<file path="src/rtl/exe_decode_lanes_pkg.sv">
// Shared decode types: micro-opcodes, immediate formats, ALU/branch control
// and the ROB age compare used for branch-kill squashing.
package uopc;
  typedef enum logic [5:0] {
    uop_nop, uop_lui, uop_auipc, uop_addi, uop_slti, uop_sltiu, uop_xori,
    uop_ori, uop_andi, uop_slli, uop_srli, uop_srai, uop_add, uop_sub,
    uop_sll, uop_slt, uop_sltu, uop_xor, uop_srl, uop_sra, uop_or, uop_and,
    uop_beq, uop_bne, uop_blt, uop_bge, uop_bltu, uop_bgeu, uop_jal,
    uop_jalr, uop_lw, uop_sw
  } micro_opcode_t;
endpackage

package immt;
  typedef enum logic [2:0] {imm_i, imm_s, imm_b, imm_u, imm_j} imm_type_t;
endpackage

package alufnt;
  typedef enum logic [3:0] {
    alu_add, alu_sub, alu_sll, alu_slt, alu_sltu,
    alu_xor, alu_srl, alu_sra, alu_or, alu_and
  } alu_func_t;
endpackage

package opr2t;
  typedef enum logic {opr2_rs2, opr2_imm} operand2_t;
endpackage

package brfnt;
  typedef enum logic [2:0] {
    br_none, br_beq, br_bne, br_blt, br_bge, br_bltu, br_bgeu, br_jalr
  } br_func_t;
endpackage

package rv32i_types;
  typedef struct packed {
    alufnt::alu_func_t alufn;
    opr2t::operand2_t  opr2;
    brfnt::br_func_t   brfn;
  } exe_ctrl_t;

  // lane_pass: skid empty, input accepted; lane_skid: skid holds an op
  typedef enum logic {lane_pass, lane_skid} lane_state_t;

  // True when idx is strictly younger than other_idx, ages taken relative to
  // head modulo 2^w so the compare wraps with the ROB.
  function automatic logic rob_younger(input logic [31:0] idx,
                                       input logic [31:0] other_idx,
                                       input logic [31:0] head,
                                       input int unsigned w);
    logic [31:0] mask;
    mask = (w >= 32) ? '1 : ((32'd1 << w) - 32'd1);
    return ((idx - head) & mask) > ((other_idx - head) & mask);
  endfunction
endpackage

</file>
<file path="src/rtl/exe_decode_lanes_lane.sv">
// One execute-decode lane: opcode/immediate decode, output register and a
// one-entry skid buffer, with in-place flush and branch-kill squashing.
module exe_dec_lane
  import rv32i_types::*;
  import uopc::*;
  import immt::*;
  import alufnt::*;
  import opr2t::*;
  import brfnt::*;
#(
  parameter int ROB_IDX_W = 5,
  parameter int PAYLOAD_W = 64
) (
  input  logic                 clk,
  input  logic                 rst,
  input  logic [ROB_IDX_W-1:0] rob_head,
  input  logic                 flush,
  input  logic                 kill_valid,
  input  logic [ROB_IDX_W-1:0] kill_rob_idx,
  input  logic                 in_valid,
  input  micro_opcode_t        in_uopcode,
  input  logic [19:0]          in_packed_imm,
  input  imm_type_t            in_imm_type,
  input  logic [ROB_IDX_W-1:0] in_rob_idx,
  input  logic [PAYLOAD_W-1:0] in_payload,
  input  logic                 out_ready,
  output lane_state_t          state,
  output logic                 out_valid,
  output exe_ctrl_t            out_ctrl,
  output logic [31:0]          out_imm,
  output logic [ROB_IDX_W-1:0] out_rob_idx,
  output logic [PAYLOAD_W-1:0] out_payload
);
  typedef struct packed {
    exe_ctrl_t              ctrl;
    logic [31:0]            imm;
    logic [ROB_IDX_W-1:0]   rob_idx;
    logic [PAYLOAD_W-1:0]   payload;
  } entry_t;

  lane_state_t state_q, state_n;
  logic        out_valid_q, out_valid_n;
  entry_t      out_q, skid_q, dec_entry, out_src;
  logic        load_out, load_skid;
  exe_ctrl_t   dec_ctrl;
  logic [31:0] dec_imm;
  logic        in_killed, out_killed, skid_killed, out_live, out_free;

  // Opcode decode
  always_comb begin
    dec_ctrl.alufn = alu_add;
    dec_ctrl.opr2  = opr2_imm;
    dec_ctrl.brfn  = br_none;
    case (in_uopcode)
      uop_slti:  dec_ctrl.alufn = alu_slt;
      uop_sltiu: dec_ctrl.alufn = alu_sltu;
      uop_xori:  dec_ctrl.alufn = alu_xor;
      uop_ori:   dec_ctrl.alufn = alu_or;
      uop_andi:  dec_ctrl.alufn = alu_and;
      uop_slli:  dec_ctrl.alufn = alu_sll;
      uop_srli:  dec_ctrl.alufn = alu_srl;
      uop_srai:  dec_ctrl.alufn = alu_sra;
      uop_add:   dec_ctrl.opr2 = opr2_rs2;
      uop_sub:   begin dec_ctrl.alufn = alu_sub;  dec_ctrl.opr2 = opr2_rs2; end
      uop_sll:   begin dec_ctrl.alufn = alu_sll;  dec_ctrl.opr2 = opr2_rs2; end
      uop_slt:   begin dec_ctrl.alufn = alu_slt;  dec_ctrl.opr2 = opr2_rs2; end
      uop_sltu:  begin dec_ctrl.alufn = alu_sltu; dec_ctrl.opr2 = opr2_rs2; end
      uop_xor:   begin dec_ctrl.alufn = alu_xor;  dec_ctrl.opr2 = opr2_rs2; end
      uop_srl:   begin dec_ctrl.alufn = alu_srl;  dec_ctrl.opr2 = opr2_rs2; end
      uop_sra:   begin dec_ctrl.alufn = alu_sra;  dec_ctrl.opr2 = opr2_rs2; end
      uop_or:    begin dec_ctrl.alufn = alu_or;   dec_ctrl.opr2 = opr2_rs2; end
      uop_and:   begin dec_ctrl.alufn = alu_and;  dec_ctrl.opr2 = opr2_rs2; end
      uop_beq:   dec_ctrl.brfn = br_beq;
      uop_bne:   dec_ctrl.brfn = br_bne;
      uop_blt:   dec_ctrl.brfn = br_blt;
      uop_bge:   dec_ctrl.brfn = br_bge;
      uop_bltu:  dec_ctrl.brfn = br_bltu;
      uop_bgeu:  dec_ctrl.brfn = br_bgeu;
      uop_jalr:  dec_ctrl.brfn = br_jalr;
      default:   ;
    endcase
  end

  // Immediate expansion from the 20-bit packed form
  always_comb begin
    dec_imm = '0;
    case (in_imm_type)
      imm_i, imm_s: dec_imm = {{20{in_packed_imm[19]}}, in_packed_imm[19:8]};
      imm_b: dec_imm = {{19{in_packed_imm[19]}}, in_packed_imm[19], in_packed_imm[8],
                        in_packed_imm[18:9], 1'b0};
      imm_j: dec_imm = {{11{in_packed_imm[19]}}, in_packed_imm[19], in_packed_imm[7:0],
                        in_packed_imm[8], in_packed_imm[18:9], 1'b0};
      imm_u: dec_imm = {in_packed_imm, 12'b0};
      default: dec_imm = '0;
    endcase
  end

  assign dec_entry = '{ctrl: dec_ctrl, imm: dec_imm, rob_idx: in_rob_idx,
                       payload: in_payload};

  assign in_killed   = kill_valid && rob_younger(32'(in_rob_idx), 32'(kill_rob_idx),
                                                 32'(rob_head), ROB_IDX_W);
  assign out_killed  = kill_valid && rob_younger(32'(out_q.rob_idx), 32'(kill_rob_idx),
                                                 32'(rob_head), ROB_IDX_W);
  assign skid_killed = kill_valid && rob_younger(32'(skid_q.rob_idx), 32'(kill_rob_idx),
                                                 32'(rob_head), ROB_IDX_W);
  assign out_live = out_valid_q && !out_killed;
  // The output slot can take a new entry if it is empty, squashed or draining
  assign out_free = !out_live || out_ready;

  always_comb begin
    state_n     = state_q;
    out_valid_n = out_valid_q;
    load_out    = 1'b0;
    load_skid   = 1'b0;
    out_src     = dec_entry;
    if (flush) begin
      state_n     = lane_pass;
      out_valid_n = 1'b0;
    end else begin
      case (state_q)
        lane_pass: begin
          if (in_valid && !in_killed) begin
            if (out_free) begin
              load_out    = 1'b1;
              out_valid_n = 1'b1;
            end else begin
              load_skid = 1'b1;
              state_n   = lane_skid;
            end
          end else if (out_free) begin
            out_valid_n = 1'b0;
          end
        end
        lane_skid: begin
          if (skid_killed) begin
            state_n = lane_pass;
            if (out_free) out_valid_n = 1'b0;
          end else if (out_free) begin
            load_out    = 1'b1;
            out_src     = skid_q;
            out_valid_n = 1'b1;
            state_n     = lane_pass;
          end
        end
        default: state_n = lane_pass;
      endcase
    end
  end

  always_ff @(posedge clk or posedge rst) begin
    if (rst) begin
      state_q     <= lane_pass;
      out_valid_q <= 1'b0;
      out_q       <= '0;
      skid_q      <= '0;
    end else begin
      state_q     <= state_n;
      out_valid_q <= out_valid_n;
      if (load_out)  out_q  <= out_src;
      if (load_skid) skid_q <= dec_entry;
    end
  end

  assign state       = state_q;
  assign out_valid   = out_valid_q;
  assign out_ctrl    = out_q.ctrl;
  assign out_imm     = out_q.imm;
  assign out_rob_idx = out_q.rob_idx;
  assign out_payload = out_q.payload;
endmodule

</file>
<file path="src/rtl/exe_decode_lanes.sv">
// Multi-lane registered execute-decode stage. Handshake: a transfer happens on
// any cycle where valid and ready are both high; valid never waits on ready.
module exe_decode_lanes
  import rv32i_types::*;
#(
  parameter int NUM_LANES = 4,
  parameter int ROB_IDX_W = 5,
  parameter int PAYLOAD_W = 64
) (
  input  logic                      clk,
  input  logic                      rst,
  input  logic [ROB_IDX_W-1:0]      rob_head,
  input  logic                      flush,
  input  logic                      kill_valid,
  input  logic [ROB_IDX_W-1:0]      kill_rob_idx,
  input  logic [NUM_LANES-1:0]      in_valid,
  output logic [NUM_LANES-1:0]      in_ready,
  input  uopc::micro_opcode_t       in_uopcode    [NUM_LANES],
  input  logic [19:0]               in_packed_imm [NUM_LANES],
  input  immt::imm_type_t           in_imm_type   [NUM_LANES],
  input  logic [ROB_IDX_W-1:0]      in_rob_idx    [NUM_LANES],
  input  logic [PAYLOAD_W-1:0]      in_payload    [NUM_LANES],
  output logic [NUM_LANES-1:0]      out_valid,
  input  logic [NUM_LANES-1:0]      out_ready,
  output exe_ctrl_t                 out_ctrl      [NUM_LANES],
  output logic [31:0]               out_imm       [NUM_LANES],
  output logic [ROB_IDX_W-1:0]      out_rob_idx   [NUM_LANES],
  output logic [PAYLOAD_W-1:0]      out_payload   [NUM_LANES]
);
  lane_state_t lane_state [NUM_LANES];

  for (genvar l = 0; l < NUM_LANES; l++) begin : g_lane
    exe_dec_lane #(
      .ROB_IDX_W (ROB_IDX_W),
      .PAYLOAD_W (PAYLOAD_W)
    ) u_lane (
      .clk           (clk),
      .rst           (rst),
      .rob_head      (rob_head),
      .flush         (flush),
      .kill_valid    (kill_valid),
      .kill_rob_idx  (kill_rob_idx),
      .in_valid      (in_valid[l]),
      .in_uopcode    (in_uopcode[l]),
      .in_packed_imm (in_packed_imm[l]),
      .in_imm_type   (in_imm_type[l]),
      .in_rob_idx    (in_rob_idx[l]),
      .in_payload    (in_payload[l]),
      .out_ready     (out_ready[l]),
      .state         (lane_state[l]),
      .out_valid     (out_valid[l]),
      .out_ctrl      (out_ctrl[l]),
      .out_imm       (out_imm[l]),
      .out_rob_idx   (out_rob_idx[l]),
      .out_payload   (out_payload[l])
    );
    // in_ready is a pure decode of the lane state flop
    assign in_ready[l] = (lane_state[l] == lane_pass);
  end
endmodule

</file>
<file path="config.mk">
export PLATFORM = asap7
export DESIGN_NAME = exe_decode_lanes
export DESIGN_NICKNAME = d
export VERILOG_FILES = /design/src/rtl/exe_decode_lanes_pkg.sv /design/src/rtl/exe_decode_lanes_lane.sv /design/src/rtl/exe_decode_lanes.sv
export SDC_FILE = /design/constraint.sdc
export NUM_CORES = 2
export LEC_CHECK = 0
export BUFFER_PORTS_ARGS = -buffer_cell BUFx4_ASAP7_75t_R
export CAP_MARGIN = 0
export CORE_UTILIZATION = 37
export CORNER = WC
export DETAILED_ROUTE_END_ITERATION = 8
export GPL_TIMING_DRIVEN = 1
export PLACE_DENSITY = 0.6
export SETUP_SLACK_MARGIN = 5.0
export SLEW_MARGIN = 20
export SYNTH_ARGS = -nofsm -noshare
export SYNTH_HDL_FRONTEND = slang
export SYNTH_HIERARCHICAL = 1
export SYNTH_MINIMUM_KEEP_SIZE = 0
export SYNTH_SLANG_ARGS = --single-unit
</file>
<file path="constraint.sdc">
# times in ps, capacitances in fF
create_clock -name clk -period 1670 [get_ports clk]
set_clock_uncertainty 10 [all_clocks]
set_input_delay 167 -clock clk [delete_from_list [all_inputs] [get_ports clk]]
set_output_delay 167 -clock clk [all_outputs]
set_load 1 [all_outputs]
</file>
==> results.toml <==
[power_and_ir_drop]
power_density_nw_per_um2 = 2850
switching_power_uw = 803
p_comb_frac = 0.406
p_int_mw = 1.65
p_seq_frac = 0.396
power_frac_clock = 0.198
peakVddDrop_v = 0.00174
switching_share = 0.327
leakage_nw = 8370

[synthesis]
ys_top_cells_by_area = "DFFASRHQNx1, AO22x1, INVx1"
synth-async-reset-ratio = 1.00
synth_top_area_frac = 0.473
syn-instance-count = 4687
synth_common_cells = "INVx1, DFFASRHQNx1, AO22x1"
synth_cell_types = 46
synth-seq-area-share = 0.473
synth_top_area_cell = "DFFASRHQNx1"
synthFlopType = "DFFASRHQNx1"
avgSynthCellArea_um2 = 0.150
yosysMostFrequentCell = "INVx1"
ys_seq_elements = 880
yosys_warnings = 36
synth_area_um2 = 705

[finish]
fin_util = 0.455
areaGrowthSynthToFinish_pct = 22.3
drive_above_1_share = 0.268
nets = 6628
diodes = 0

[route]
first_iter_violations = 1042
drt_wl_total_mm = 19.4
wl_m2_mm = 6.93
via_count = 52600
m4_wirelength_mm = 2.23
ant_nets = 0
remaining_drc_errors = 0
wl_per_cell_um = 2.93
m3WireLength_mm = 9.03
firstDrtPassIters = 4
routed_via_density = 7.93

[floorplan]
die-area_um2 = 2080
io_pins = 858
die_w_um = 45.7
initial_core_util = 0.372
die_y_um = 45.7
core_um2 = 1890
num_rows = 161

[cts]
insertion_delay_ps = 133
postCtsSetupRepairBufs = 0
htree_levels = 2
cts_buffer_depth = 3
cts_tree = "built"
cts_root_buffer = "BUFx16f"
ctsResizeCount = 0
cts.sinks = 880
cts_inserted_buffers = 53
clkTransAtPathRegs_ps = 22
ctsHoldBuffers = 0

[placed_design]
dp_hpwl_mm = 13.2
gp_routability_congestion = 0.564
io_buffers = 857

[sta]
max-slew-margin-rel = 0.227
max_freq_mhz = 935
period_needed_ps = 1070
tightest_slew_ps = 247
setup_viol = 0
setup_tns_ps = 0
period_share = 0.641
hold_viol = 0
grt_setup_unrepaired = "no"
slew_viol_final = 0

[critical_path]
crit_type = "in -> reg"
end_kind = "flop"
rr_startpoint = "g_lane[0].u_lane/out_rob_idx[0]$_DFFE_PP0P_"
path_max_fanout = 29
critPathLaunchType = "primary input"
cp_data_arrival_time_ps = 1151
crit_start = "rob_head[1]"
critPathRequiredTime_ps = 1751

[grt]
grt_pass1_vias = 46300
grt_max_degree = 126
grt_pass1_wl_mm = 28.5
grt_use_total = 0.107
grt_overflow = 0

[status]
outcome = "finished, final reports clean"

[min_path]
holdCritPathClass = "in -> async"

[run]
drv_cap = 0
state kept, by name, indices dropped and copies added (netlist names):
signal and flops:
g_lane.u_lane/out_ctrl 32, g_lane.u_lane/out_rob_idx 20, g_lane.u_lane/out_valid 4, g_lane.u_lane/out_payload 256, g_lane.u_lane/skid_q 436, g_lane.u_lane/out_imm 128
g_lane.u_lane/state 4
worst max-delay path, cell delays in order:
cell	delay (ps)
BUFx4	66
INVx1	75
FAx1	144
INVx1	51
AOI22x1	38
OA31x2	55
OAI21x1	23
AO221x2	112
NAND2x1	139
BUFx6f	89
BUFx16f	57
BUFx16f	47
AO22x1	41
cell families after synthesis:
group	share of synthesized area
AOI/OAI and AO/OA	0.294
xor gates and xnor gates	0.0173
adders and majority gates	0.0151
buffers and inverters	0.111
DFF	0.473
other	0.000248
and+or+nand+nor	0.0892
per-layer routing:
layer  track usage  vias to the layer above  part of all wire
M7               0                        -                 0
M6               0                        0                 0
M5          0.0407                        0             0.062
M4          0.0403                      705              0.12
M3           0.206                     3436              0.47
M2           0.245                    30200              0.36
M1               -                    18200                 -
through the flow:
step | std cells | setup slack, ps | total power [mW] | cell area, um2 | hold slack, ps
2_1_floorplan | 5563 | 428 | 1.64 | 743 | 68.4
3_3_place_gp | 6468 | 474 | 1.95 | 813 | 70.5
3_5_place_dp | 6477 | 475 | 1.96 | 815 | 71.5
4_1_cts | 6575 | 621 | 2.45 | 846 | 44.1
5_1_grt | 6627 | 579 | 2.54 | 862 | 50.6
6_report | 6627 | 600 | 2.46 | 862 | 59.9
cell type report:
type	count	area, um2
Fill cell	9203	1030
Tap cell	403	11.8
Timing Repair Buffer	978	112
Inverter	967	42.7
Clock buffer	83	27.8
Tie cell	880	38.5
Clock inverter	15	3.06
Multi-Input combinational cell	2421	293
Sequential cell	880	334
worst paths after layout:
path / endpoint / slack, ps / depth (start not counted)
setup / recovery: g_lane[0].u_lane/out_ctrl[5]$_DFFE_PP0P_ / 600 / 13
hold / removal: g_lane[2].u_lane/out_payload[10]$_DFFE_PP0P_ / 60 / 2
setup reg to reg: g_lane[0].u_lane/out_ctrl[5]$_DFFE_PP0P_ / 652 / 14
hold reg to reg: g_lane[0].u_lane/skid_q[50]$_DFFE_PP0P_ / 71 / 1
max in group asynchronous: g_lane[1].u_lane/out_imm[23]$_DFFE_PP0P_ / 1255 / 5
min in group clk: g_lane[3].u_lane/skid_q[18]$_DFFE_PP0P_ / 69 / 2
power by group through the flow:
stage	sequential (mW)	clock (mW)	combinational, mW
floorplan	0.968	0	0.670
global placement	0.980	0	0.972
detailed placement	0.981	0	0.981
CTS	0.972	0.490	0.985
global route	0.985	0.507	1.05
finish	0.973	0.486	0.998
cells in the final DEF, fill, tap and decap left out, types with 63 or more instances in the layout:
| master | Yosys | final |
|---|---|---|
| AO21x1 | 165 | 165 |
| AND2x2 | 69 | 69 |
| AND4x1 | 278 | 278 |
| NAND2x1 | 141 | 141 |
| TIEHIx1 | 4 | 880 |
| AO22x2 | 119 | 122 |
| INVx1 | 959 | 955 |
| DFFASRHQNx1 | 880 | 880 |
| OA21x2 | 190 | 190 |
| AOI22x1 | 225 | 225 |
| BUFx4 | 0 | 857 |
| AO31x2 | 63 | 63 |
| AO22x1 | 377 | 374 |
| AO32x1 | 142 | 142 |
| AOI21x1 | 263 | 263 |
(Power assumes the default switching activity.)
